$ cat config.mk
export PLATFORM = asap7
export DESIGN_NAME = tod_counter
export DESIGN_NICKNAME = d
export VERILOG_FILES = /design/src/rtl/clock_pkg.sv /design/src/rtl/tick_gen.sv /design/src/rtl/tod_counter.sv
export SDC_FILE = /design/constraint.sdc
export NUM_CORES = 1
export LEC_CHECK = 0
export BUFFER_PORTS_ARGS = -buffer_cell BUFx2_ASAP7_75t_R
export CORE_UTILIZATION = 49
export CORNER = BC
export DETAILED_ROUTE_END_ITERATION = 8
export PLACE_DENSITY = 0.72
export SLEW_MARGIN = 10
export SYNTH_ARGS = -nofsm -noshare
export SYNTH_HDL_FRONTEND = slang
export SYNTH_SLANG_ARGS = --single-unit
export TNS_END_PERCENT = 20
$ cat constraint.sdc
# times in ps, capacitances in fF
create_clock -name clk -period 310 [get_ports clk]
set_clock_uncertainty 10 [all_clocks]
set_input_delay 15.5 -clock clk [delete_from_list [all_inputs] [get_ports clk]]
set_output_delay 15.5 -clock clk [all_outputs]
set_load 5 [all_outputs]
$ cat src/rtl/clock_pkg.sv
// clock_pkg: shared time-field widths, limits, alarm state encoding and a load-validity helper. Rev 1.0
`default_nettype none

package clock_pkg;

  localparam int HOUR_W = 5;
  localparam int MIN_W  = 6;
  localparam int SEC_W  = 6;
  localparam int TIME_W = HOUR_W + MIN_W + SEC_W;
  localparam int HM_W   = HOUR_W + MIN_W;

  localparam logic [HOUR_W-1:0] MAX_HOUR = 5'd23;
  localparam logic [MIN_W-1:0]  MAX_MIN  = 6'd59;
  localparam logic [SEC_W-1:0]  MAX_SEC  = 6'd59;

  // Last count value of the ring counter: the alarm rings for 60 ticks at most.
  localparam logic [5:0] RING_LAST = 6'd59;

  typedef enum logic [0:0] {
    ALARM_IDLE = 1'b0,
    ALARM_RING = 1'b1
  } alarm_state_t;

  function automatic logic time_valid(input logic [HOUR_W-1:0] h,
                                      input logic [MIN_W-1:0]  m,
                                      input logic [SEC_W-1:0]  s);
    return (h <= MAX_HOUR) && (m <= MAX_MIN) && (s <= MAX_SEC);
  endfunction

endpackage

`default_nettype wire

$ cat src/rtl/tick_gen.sv
// tick_gen: 1 Hz prescaler counting 0..CLK_HZ-1 while run=1; clr restarts the count. Rev 1.0
`default_nettype none

module tick_gen #(
  parameter int CLK_HZ = 50000000
) (
  input  logic clk,
  input  logic rst,
  input  logic run,
  input  logic clr,
  output logic tick
);

  localparam int CNT_W = $clog2(CLK_HZ);
  localparam logic [CNT_W-1:0] CNT_MAX = CNT_W'(CLK_HZ - 1);

  logic [CNT_W-1:0] cnt_q;
  logic [CNT_W-1:0] cnt_d;

  assign tick = run & (cnt_q == CNT_MAX);

  always_comb begin
    cnt_d = cnt_q;
    if (clr) begin
      cnt_d = '0;
    end else if (run) begin
      cnt_d = tick ? '0 : cnt_q + CNT_W'(1);
    end
  end

  always_ff @(posedge clk or negedge rst) begin
    if (!rst) begin
      cnt_q <= '0;
    end else begin
      cnt_q <= cnt_d;
    end
  end

endmodule

`default_nettype wire

$ cat src/rtl/tod_counter.sv
// tod_counter: settable hh:mm:ss counter with day-advance pulse; alarm FSM built only with TOD_ALARM_EN. Rev 1.0
`default_nettype none

module tod_counter
  import clock_pkg::*;
#(
  parameter int CLK_HZ = 50000000
) (
  input  logic        clk,
  input  logic        rst,
  input  logic        run,
  input  logic        set_time,
  input  logic [16:0] bin_time,
  input  logic        alarm_on,
  input  logic [10:0] alarm_time,
  input  logic        alarm_ack,
  output logic [4:0]  hour,
  output logic [5:0]  min,
  output logic [5:0]  sec,
  output logic        en_day,
  output logic        tick,
  output logic        alarm
);

  logic [HOUR_W-1:0] hour_q, hour_d;
  logic [MIN_W-1:0]  min_q,  min_d;
  logic [SEC_W-1:0]  sec_q,  sec_d;
  logic              en_day_q, en_day_d;
  logic              load_ok;
  logic              tick_upd;

  assign load_ok = set_time && time_valid(bin_time[16:12], bin_time[11:6], bin_time[5:0]);

  tick_gen #(
    .CLK_HZ (CLK_HZ)
  ) u_tick_gen (
    .clk  (clk),
    .rst  (rst),
    .run  (run),
    .clr  (load_ok),
    .tick (tick)
  );

  // A valid load wins over a same-cycle tick and never raises en_day.
  always_comb begin
    hour_d   = hour_q;
    min_d    = min_q;
    sec_d    = sec_q;
    en_day_d = 1'b0;
    tick_upd = 1'b0;
    if (load_ok) begin
      hour_d = bin_time[16:12];
      min_d  = bin_time[11:6];
      sec_d  = bin_time[5:0];
    end else if (tick) begin
      tick_upd = 1'b1;
      if (sec_q == MAX_SEC) begin
        sec_d = '0;
        if (min_q == MAX_MIN) begin
          min_d = '0;
          if (hour_q == MAX_HOUR) begin
            hour_d   = '0;
            en_day_d = 1'b1;
          end else begin
            hour_d = hour_q + 5'd1;
          end
        end else begin
          min_d = min_q + 6'd1;
        end
      end else begin
        sec_d = sec_q + 6'd1;
      end
    end
  end

  always_ff @(posedge clk or negedge rst) begin
    if (!rst) begin
      hour_q   <= '0;
      min_q    <= '0;
      sec_q    <= '0;
      en_day_q <= 1'b0;
    end else begin
      hour_q   <= hour_d;
      min_q    <= min_d;
      sec_q    <= sec_d;
      en_day_q <= en_day_d;
    end
  end

  assign hour   = hour_q;
  assign min    = min_q;
  assign sec    = sec_q;
  assign en_day = en_day_q;

`ifdef TOD_ALARM_EN
  alarm_state_t state_q;
  logic [5:0]   ring_cnt_q;
  logic         alarm_q;
  logic         alarm_hit;

  // Only a counting update can land on the alarm minute; loads never trigger it.
  assign alarm_hit = tick_upd && alarm_on && ({hour_d, min_d} == alarm_time) && (sec_d == '0);

  always_ff @(posedge clk or negedge rst) begin
    if (!rst) begin
      state_q    <= ALARM_IDLE;
      ring_cnt_q <= '0;
      alarm_q    <= 1'b0;
    end else if (state_q == ALARM_IDLE) begin
      if (alarm_hit) begin
        state_q    <= ALARM_RING;
        ring_cnt_q <= '0;
        alarm_q    <= 1'b1;
      end
    end else begin
      if (alarm_ack || !alarm_on || (tick && ring_cnt_q == RING_LAST)) begin
        state_q    <= ALARM_IDLE;
        ring_cnt_q <= '0;
        alarm_q    <= 1'b0;
      end else if (tick) begin
        ring_cnt_q <= ring_cnt_q + 6'd1;
      end
    end
  end

  assign alarm = alarm_q;
`else
  logic unused_alarm;
  assign unused_alarm = ^{alarm_on, alarm_time, alarm_ack, tick_upd};
  assign alarm = 1'b0;
`endif

endmodule

`default_nettype wire

# Yosys cells after proc, flatten, opt, wreduce, memory -nomap -nowiden
# Cells that the tools add are included.
# totals
ff_bits	44
inputBits	34
out_inout_bits	20
wordCells	46
# op_classes
addsub	4
order_cmp	3
n_eq_ne	4
n_mux	20
n_bitwise	1
n_reduce_logical	9
# ops
op	n
26-bit two-way mux	3
6-bit two-way mux	7
26-bit by 1-bit adder with 26-bit output, second input constant	1
26-bit equality test, second input constant	1
5-bit two-way mux	5
6-bit by 1-bit adder with 6-bit output, second input constant	2
6-bit equality test, second input constant	2
6-bit less-or-equal comparator, second input constant	2
2-bit nonzero test	4
5-bit by 1-bit adder with 5-bit output, second input constant	1
5-bit equality test, second input constant	1
5-bit less-or-equal comparator, second input constant	1
1-bit two-way mux	5
1-bit logical AND	3
3-bit AND reduction	1
2-bit AND reduction	1
1-bit AND	1

# Longest topological paths before layout
# Gate-level depths: netlist of run 1.
# depth
ltp_word	6
mapped_depth	8

# Cells and area by module
# From an unflattened synthesis of run 1, not the netlist that was laid out.
# unflattened
hier_cells	283
hier_area_um2	39.002
# by_module_without_submodules
module	instances	cells_each	area_per_inst_um2
tick_gen	1	149	22.118
tod_counter	1	134	16.884

# Least setup slack after synthesis of run 1
# No wires, ideal clock.
# synth_path
path_type	register to register
start	register u_tick_gen.cnt_q[0]
end	register u_tick_gen.cnt_q[24]
setup_ps	14.6
t_arrival_ps	212.4
t_required_ps	285.4
setup_slack_ps	73.0
stages_incl_launch_ff	7
path_buffers	1
cell_sequence	DFFASRHQNx1 -> OR5x1 -> BUFx6f -> OR5x1 -> OR5x1 -> XNOR2x2 -> AND2x2
# synth_via
elab_chain_cells	5
# synth_lines
item	line_no	text
start, declared	tick_gen.sv:17	logic [CNT_W-1:0] cnt_q;
start signal, assigned	tick_gen.sv:35	cnt_q <= cnt_d;
branches (longest 2 deep; another with 26-bit by 1-bit adder with 26-bit output)	n/a	
26-bit two-way mux *	tick_gen.sv:27	cnt_d = tick ? '0 : cnt_q + CNT_W'(1);
26-bit two-way mux *	tick_gen.sv:26	end else if (run) begin
26-bit two-way mux *	tick_gen.sv:24	if (clr) begin
# Every way passes the cells marked *. The select of a mux whose other input is x is not followed.
# A chain may end at the register's enable or synchronous reset.

# Final worst setup path of run 1
# layout_path
start	register u_tick_gen.cnt_q[0]
end	register sec_q[4] (netlist: sec[4])
# layout_via
elab_chain_cells	3
# layout_lines
item	line_no	text
26-bit equality test	tick_gen.sv:20	assign tick = run & (cnt_q == CNT_MAX);
1-bit AND	tick_gen.sv:20	
2-bit nonzero test (no source line)	n/a	
end signal, assigned	tod_counter.sv:80	sec_q <= '0;
end signal, assigned	tod_counter.sv:85	sec_q <= sec_d;
end, declared	tod_counter.sv:27	logic [SEC_W-1:0] sec_q, sec_d;
# No other way between the ends.

==> impl_summary.log, run 1 <==
INFO  metric worstSkewPairLatency = slightly above 40 ps
INFO  metric first_global_vias = 3,520
INFO  metric yosys_register_bits = 44
INFO  metric post_cts.resized_instances = 0
INFO  metric dieWidth = 11.7 um
INFO  metric timing_worst_setup_path_type = register to register
INFO  metric detail_route.first_pass.iterations = 4
INFO  metric pwr_density_cell = roughly 9500 mW/mm^2
INFO  metric clk_pin_slew_worst_paths = 30 ps
INFO  metric multi_input_area = about 26 um^2
INFO  metric post_route_cells_drive_above_1_share = 33.6%
INFO  metric die_y = 11.7 um
INFO  metric seq_area = ~17 um^2
INFO  metric finalInstanceArea = 54.3 um^2
INFO  metric fillers = 508
INFO  metric synth_area = about 46 um^2
INFO  metric result_of_the_run = complete, no violations
INFO  metric post_layout_minimum_cycle_time = between 200 and 300 ps
INFO  metric tightest_slew = approximately 150 ps
INFO  metric vias_per_cell = roughly 7.1
INFO  metric critical_path.endpoint_type = register
INFO  metric timing_hold_violations_final = 0
INFO  metric combPwrFrac = 36.9%
INFO  metric synth_top_cells_by_area = DFFASRHQNx1_ASAP7_75t_R 36%, OR3x1_ASAP7_75t_R 6.6%, OR4x1_ASAP7_75t_R 5.7%
INFO  metric core_region_area = 91.3 um^2
INFO  metric final-setup-viol-count = 0
INFO  metric insertedDiodeCount = 0
INFO  metric globalRouteTotalUtil = under 10%
INFO  metric power.sequential.fraction = between 30% and 40%
INFO  metric cells_traversed_along_the_worst_timing_path = OR5x1, NOR3x1, AND4x1, AND5x1, OR4x1
INFO  metric cts_max_level = 2
INFO  metric drt-total-wl = approximately 960 um
INFO  metric power.leakage = between 20 and 30 nW
INFO  metric hold_class = primary input to register
INFO  metric setup_tns = 0 ps
INFO  metric pwr-share-clk = between 20% and 30%
INFO  metric cts_buffer_depth = 2
INFO  metric tritoncts = built
INFO  metric cap_violations = 0
INFO  metric numCtsBuffers = 5
INFO  metric timing.critical_path.slowest_stage_cell = AND4x1_ASAP7_75t_R
INFO  metric starting_drc_count_in_detailed_routing = roughly 120
INFO  metric num_vias = between 3,000 and 4,000
INFO  metric peakVddDrop = ~3200 uV
INFO  metric grt_first_pass_wirelength = 1.59 mm
INFO  metric post_synthesis_cells = between 300 and 400
INFO  metric grt_max_degree = 45
INFO  metric yosysTopAreaCell = DFFASRHQNx1_ASAP7_75t_R
INFO  metric design_internal_power = about 0.00032 W
INFO  metric power.switching = 0.000201 W
INFO  metric seq_total_area_yosys = 36.1%
INFO  metric cpPeakStageDelay = 69 ps
INFO  metric worst_ep_required_time = between 300 and 400 ps
INFO  metric net_sw_share = between 30 and 40%
INFO  metric routabilityCongestion = approximately 0.57
INFO  metric post-place-cells = 483
INFO  metric synth.avg_cell_area = roughly 0.13 um^2
INFO  metric timing.max_slew.rel_slack = 51.7%
INFO  metric remaining_drc_errors = 0
INFO  metric post-dp-hpwl = 669 um
INFO  metric clkSinkCount = between 40 and 50
INFO  metric post_layout_nonfiller_instances = about 520
INFO  metric crit_path_max_fanout = 19
INFO  metric final_min_period_over_clock_period = between 80% and 90%
INFO  metric nets = ~490
INFO  metric power.total = just over 0.0005 W
INFO  metric wire_per_inst = around 1.8 um
INFO  metric die_area = 137 um^2
INFO  metric portBuffers = 39
INFO  metric globalRoute.totalOverflow = 0
INFO  metric initial_core_util = between 50% and 60%
INFO  metric cp.arrival = just under 300 ps
INFO  metric std_cell_rows = 35
INFO  metric max_freq = 3680 MHz
INFO  metric route.antenna.remaining_nets = 0
INFO  metric synth.top_cell.area_share = a little over a third
INFO  metric ctsRootBufferMaster = BUFx2_ASAP7_75t_R
INFO  metric placed_cell_area = ~50 um^2
INFO  metric ys_types = 34
INFO  metric start_kind = register
INFO  metric grt_setup_unrepaired = no
INFO  metric maxSlewViolCount = 0
INFO  metric io-pin-count = 54
INFO  metric ys_warn_count = 1
INFO  metric area_growth = 17.4%
INFO  metric whs = about 2.3 ps
-- worst max-delay path: cells and delay by family (launching register included) --
family	cells	cell delay (ps)
flops	1	56
simple gates	5	189
-- state kept, by name, summed over array words and instances (netlist names) --
name              cells
u_tick_gen.cnt_q     26
min                   6
sec                   6
hour                  5
en_day                1
-- synthesized netlist by cell type, drive strengths merged --
| master | count |
|---|---|
| NAND3 | 2 |
| NAND2 | 10 |
| TIELO | 1 |
| DFFASRHQN | 44 |
| AO31 | 4 |
| TIEHI | 1 |
| OR2 | 9 |
| AO21 | 18 |
| OR4 | 27 |
| INV | 39 |
| OA211 | 12 |
| XNOR2 | 8 |
| AND3 | 21 |
| OA21 | 1 |
| NOR3 | 6 |
| AND2 | 27 |
| OR5 | 7 |
| AND4 | 16 |
| OA22 | 3 |
| OR3 | 35 |
| BUF | 25 |
| AND5 | 6 |
| AO22 | 1 |
| AOI21 | 2 |
| OA31 | 2 |
| XOR2 | 3 |
| NOR2 | 13 |
| OAI22 | 1 |
| AOI22 | 2 |
| AO32 | 3 |
| AO211 | 1 |
| OAI21 | 4 |
-- what timing repair did --
item	CTS	global route
setup buffers	0	0
hold buffers	29	3
hold endpoints to repair	63	3
-- metal layers --
| metal | wire length, um | GRT usage, % | vias to the layer above |
|---|---|---|---|
| M3 | 480 | 17.8 | 230 |
| M5 | 34 | 2.59 | 0 |
| M4 | 82 | 1.79 | 40 |
| M2 | 365 | 20.0 | 2043 |
| M7 | 0 | 0 | - |
| M6 | 0 | 0 | 0 |
| M1 | - | - | 1421 |
-- cells in the final DEF (no fill, tap or decap), types with 4 or more instances in the layout --
cell type / n
DFFASRHQNx1_ASAP7_75t_R: 44
INVx1_ASAP7_75t_R: 39
AO21x1_ASAP7_75t_R: 18
OAI21x1_ASAP7_75t_R: 4
OR2x2_ASAP7_75t_R: 9
NAND2x1_ASAP7_75t_R: 10
TIEHIx1_ASAP7_75t_R: 44
NOR2x1_ASAP7_75t_R: 13
AND2x2_ASAP7_75t_R: 27
OR4x1_ASAP7_75t_R: 26
XNOR2x2_ASAP7_75t_R: 8
AND4x1_ASAP7_75t_R: 16
BUFx2_ASAP7_75t_R: 77
AND5x1_ASAP7_75t_R: 6
OR3x1_ASAP7_75t_R: 35
OR5x1_ASAP7_75t_R: 7
OA211x2_ASAP7_75t_R: 12
NOR3x1_ASAP7_75t_R: 6
AND3x1_ASAP7_75t_R: 21
AO31x2_ASAP7_75t_R: 4
-- stage by stage --
stage          util (%)  setup slack, ps
2_1_floorplan         -             73.0
3_3_place_gp       56.0             47.7
3_5_place_dp       56.0             47.6
4_1_cts            59.2             40.8
5_1_grt            59.4             29.5
6_report           59.4             38.0
-- worst paths after layout --
path	start	slack (ps)	cells after the start	to
max in group asynchronous	rst	243	3	u_tick_gen.cnt_q[9]
min in group asynchronous	rst	6	3	hour[2]
max reg2reg	u_tick_gen.cnt_q[0]	38	5	sec[4]
max	u_tick_gen.cnt_q[0]	38	5	sec[4]
min	bin_time[13]	2	5	hour[1]
min reg2reg	u_tick_gen.cnt_q[20]	34	1	u_tick_gen.cnt_q[20]
-- cell families (layout without fill, tap and decap cells) --
| family | after synthesis | after routing | share of synthesized area, % |
|---|---|---|---|
| AOI/OAI and AO/OA | 54 | 54 | 14.6 |
| xor gates and xnor gates | 11 | 11 | 3.82 |
| buffers and inverters | 64 | 120 | 7.95 |
| DFF | 44 | 44 | 36.1 |
| other | 2 | 45 | 0.189 |
| and+or+nand+nor | 179 | 179 | 37.4 |
-- power groups by stage --
stage	Sequential, W	Combinational, W	Clock, W
floorplan	0.000202	0.000153	0
CTS	0.000206	0.000190	0.000123
detailed placement	0.000210	0.000181	0
global route	0.000208	0.000199	0.000128
finish	0.000206	0.000191	0.000120
global placement	0.000210	0.000180	0
-- cell type report --
type / instances / share of cell area, %
multi-input combinational: 244 / 47.5
sequential: 44 / 30.7
timing repair buffer: 73 / 9.86
tap: 70 / 3.76
tie: 45 / 3.63
inverter: 39 / 3.14
clock buffer: 7 / 1.24
clock inverter: 1 / 0.134
(Power assumes the default switching activity.)
==> inputs of run 2 (changes only) <==
- HOLD_SLACK_MARGIN: not set -> 12.0
- PLACE_DENSITY: 0.72 -> 0.77
- clock period: 310 -> 242 ps (I/O delays scaled with it)
==> impl_summary.log, run 2 (synthesized netlist as in run 1, its figures left out) <==
INFO  metric m3RoutedLength = 536 um (was 480 um)
INFO  metric post-place-cells = 506 (was 483)
INFO  metric initial_core_util = 50.6% (unchanged)
INFO  metric ctsRootBufferMaster = BUFx2_ASAP7_75t_R (unchanged)
INFO  metric design_internal_power = 0.000465 W (was 0.000316 W)
INFO  metric globalRouteTotalUtil = 9.26% (was 8.67%)
INFO  metric pwr_density_cell = 12,300 mW/mm^2 (was 9540 mW/mm^2)
INFO  metric critical_path.endpoint_type = register (unchanged)
INFO  metric timing.max_slew.rel_slack = 54.8% (was 51.7%)
INFO  metric max_freq = 4170 MHz (was 3680 MHz)
INFO  metric vias_per_cell = 7.02 (was 7.14)
INFO  metric timing_hold_violations_final = 0 (unchanged)
INFO  metric maxSlewViolCount = 0 (unchanged)
INFO  metric grt_max_degree = 45 (unchanged)
INFO  metric wire_per_inst = 1.79 um (was 1.84 um)
INFO  metric route.antenna.remaining_nets = 0 (unchanged)
INFO  metric net_sw_share = 36.3% (was 38.9%)
INFO  metric globalRoute.totalOverflow = 0 (unchanged)
INFO  metric dieWidth = 11.7 um (unchanged)
INFO  metric largest_register = u_tick_gen.cnt_q (unchanged)
INFO  metric timing_worst_setup_path_type = register to register (unchanged)
INFO  metric num_vias = 4,050 (was 3,734)
INFO  metric post_place_setup_slack = 0.475 ps (was 47.6 ps)
INFO  metric io-pin-count = 54 (unchanged)
INFO  metric clk_pin_slew_worst_paths = 31 ps (was 30 ps)
INFO  metric postLayoutCoreUtil = 64.8% (was 59.4%)
INFO  metric fillers = 473 (was 508)
INFO  metric combPwrFrac = 38.6% (was 36.9%)
INFO  metric pwr-share-clk = 26.4% (was 23.3%)
INFO  metric post-dp-hpwl = 718 um (was 669 um)
INFO  metric worstSkewPairLatency = 41 ps (about the same)
INFO  metric routabilityCongestion = 0.617 (was 0.569)
INFO  metric result_of_the_run = complete, no violations (unchanged)
INFO  metric post_route_cells_drive_above_1_share = 40.8% (was 33.6%)
INFO  metric cts_max_level = 2 (unchanged)
INFO  metric finalInstanceArea = 59.2 um^2 (was 54.3 um^2)
INFO  metric placed_cell_area = 53.3 um^2 (was 51.2 um^2)
INFO  metric mostFrequentLayoutCell = BUFx2_ASAP7_75t_R (unchanged)
INFO  metric remaining_drc_errors = 0 (unchanged)
INFO  metric detail_route.first_pass.iterations = 4 (unchanged)
INFO  metric leading_cell_types_in_the_layout_fill_and_taps_excluded = 98 x BUFx2_ASAP7_75t_R, 44 x DFFASRHQNx1_ASAP7_75t_R, 44 x TIEHIx1_ASAP7_75t_R (was 77 x BUFx2_ASAP7_75t_R, 44 x DFFASRHQNx1_ASAP7_75t_R, 44 x TIEHIx1_ASAP7_75t_R)
INFO  metric portBuffers = 39 (unchanged)
INFO  metric cap_violations = 0 (unchanged)
INFO  metric numCtsBuffers = 5 (unchanged)
INFO  metric worst_slack = 2.44 ps (was 38.0 ps)
INFO  metric worst_ep_required_time = 269 ps (was 329 ps)
INFO  metric post_layout_nonfiller_instances = 577 (was 523)
INFO  metric drt-total-wl = 1.03 mm (was 963 um)
INFO  metric final-setup-viol-count = 0 (unchanged)
INFO  metric cp.arrival = 267 ps (was 291 ps)
INFO  metric final_min_period_over_clock_period = 99.0% (was 87.7%)
INFO  metric power.switching = 0.000264 W (was 0.000201 W)
INFO  metric routed-wl-m4 = 96 um (was 82 um)
INFO  metric power.leakage = 32.1 nW (was 26.4 nW)
INFO  metric area_growth = 28.0% (was 17.4%)
INFO  metric grt_setup_unrepaired = yes (was no)
INFO  metric tightest_slew = 145 ps (was 155 ps)
INFO  metric first_global_vias = 3,661 (was 3,520)
INFO  metric max_reg_flops = 26 (unchanged)
INFO  metric nets = 540 (was 486)
INFO  metric insertedDiodeCount = 0 (unchanged)
INFO  metric std_cell_rows = 35 (unchanged)
INFO  metric die_y = 11.7 um (unchanged)
INFO  metric power.sequential.fraction = 35.1% (was 39.8%)
INFO  metric die_area = 137 um^2 (unchanged)
INFO  metric clkSinkCount = 44 (unchanged)
INFO  metric crit_path_max_fanout = 18 (was 19)
INFO  metric core_region_area = 91.3 um^2 (unchanged)
INFO  metric tritoncts = built (unchanged)
INFO  metric post_layout_minimum_cycle_time = 240 ps (was 272 ps)
INFO  metric grt_first_pass_wirelength = 1.68 mm (was 1.59 mm)
INFO  metric cts_buffer_depth = 2 (unchanged)
INFO  metric detail_route.wirelength.m2 = 374 um (was 365 um)
INFO  metric peakVddDrop = 4450 uV (was 3230 uV)
INFO  metric hold_class = primary input to register (unchanged)
INFO  metric start_kind = register (unchanged)
INFO  metric starting_drc_count_in_detailed_routing = 107 (was 117)
[run 2: changes by cell type in the layout (fill, tap and decap cells not counted), sizes merged]
cell  delta
INV      -1
BUF     +55
[run 2: cell type report]
class,count,area [um^2],share of cell area [%]
clock buffer,8,1.01,1.70
timing repair buffer,127,9.87,16.7
sequential,44,16.7,28.2
inverter,39,1.71,2.88
tie,45,1.97,3.33
tap,70,2.04,3.45
multi-input combinational,244,25.9,43.8
[run 2: power by group through the flow]
| stage | sequential (W) | combinational [W] | clock, W |
|---|---|---|---|
| floorplan | 0.000258 | 0.000196 | 0 |
| global placement | 0.000261 | 0.000253 | 0 |
| detailed placement | 0.000262 | 0.000256 | 0 |
| CTS | 0.000255 | 0.000279 | 0.000196 |
| global route | 0.000258 | 0.000291 | 0.000202 |
| finish | 0.000256 | 0.000281 | 0.000192 |
[run 2: worst max-delay path, cell delays in order (launching register included)]
cell,delay (ps)
DFFASRHQNx1_ASAP7_75t_R,47
OR5x1_ASAP7_75t_R,42
OR3x1_ASAP7_75t_R,26
OR4x2_ASAP7_75t_R,51
OR4x1_ASAP7_75t_R,31
OA211x2_ASAP7_75t_R,27
[run 2: path summary, 6_finish.rpt]
kind / from / end / slack [ps] / cells after the start
hold reg to reg: u_tick_gen.cnt_q[20] / u_tick_gen.cnt_q[20] / 42 / 2
hold / removal: bin_time[7] / min[1] / 14 / 6
setup / recovery: u_tick_gen.cnt_q[3] / hour[0] / 2 / 5
max in group asynchronous: rst / u_tick_gen.cnt_q[5] / 171 / 4
min in group asynchronous: rst / en_day / 21 / 4
setup reg to reg: u_tick_gen.cnt_q[3] / hour[0] / 2 / 5
[run 2: through the flow]
| stage | TNS [ps] | hold WS [ps] | total power [W] |
|---|---|---|---|
| after floorplan | 0 | -14.8 | 0.000455 |
| after global placement | 0 | 17.5 | 0.000514 |
| after detailed placement | 0 | 18.3 | 0.000517 |
| after CTS | 0 | 12.2 | 0.000730 |
| after global routing | -2.05 | 12.7 | 0.000750 |
| final | 0 | 14.5 | 0.000729 |
[run 2: repair_timing]
action                                  in CTS  in global routing
hold buffers                                53                  2
setup buffers                                5                  3
pin swaps                                    3                  5
resized for setup                            2                  1
hold endpoints to repair                    66                  2
endpoints found under the setup margin       2                  7
[run 2: routing by layer]
layer	vias up	part of all wire, %	GRT usage [%]
M7	-	0	0
M6	0	0	0
M5	0	2.4	2.04
M4	32	9.3	2.00
M3	288	52	20.2
M2	2201	36	20.5
M1	1529	-	-
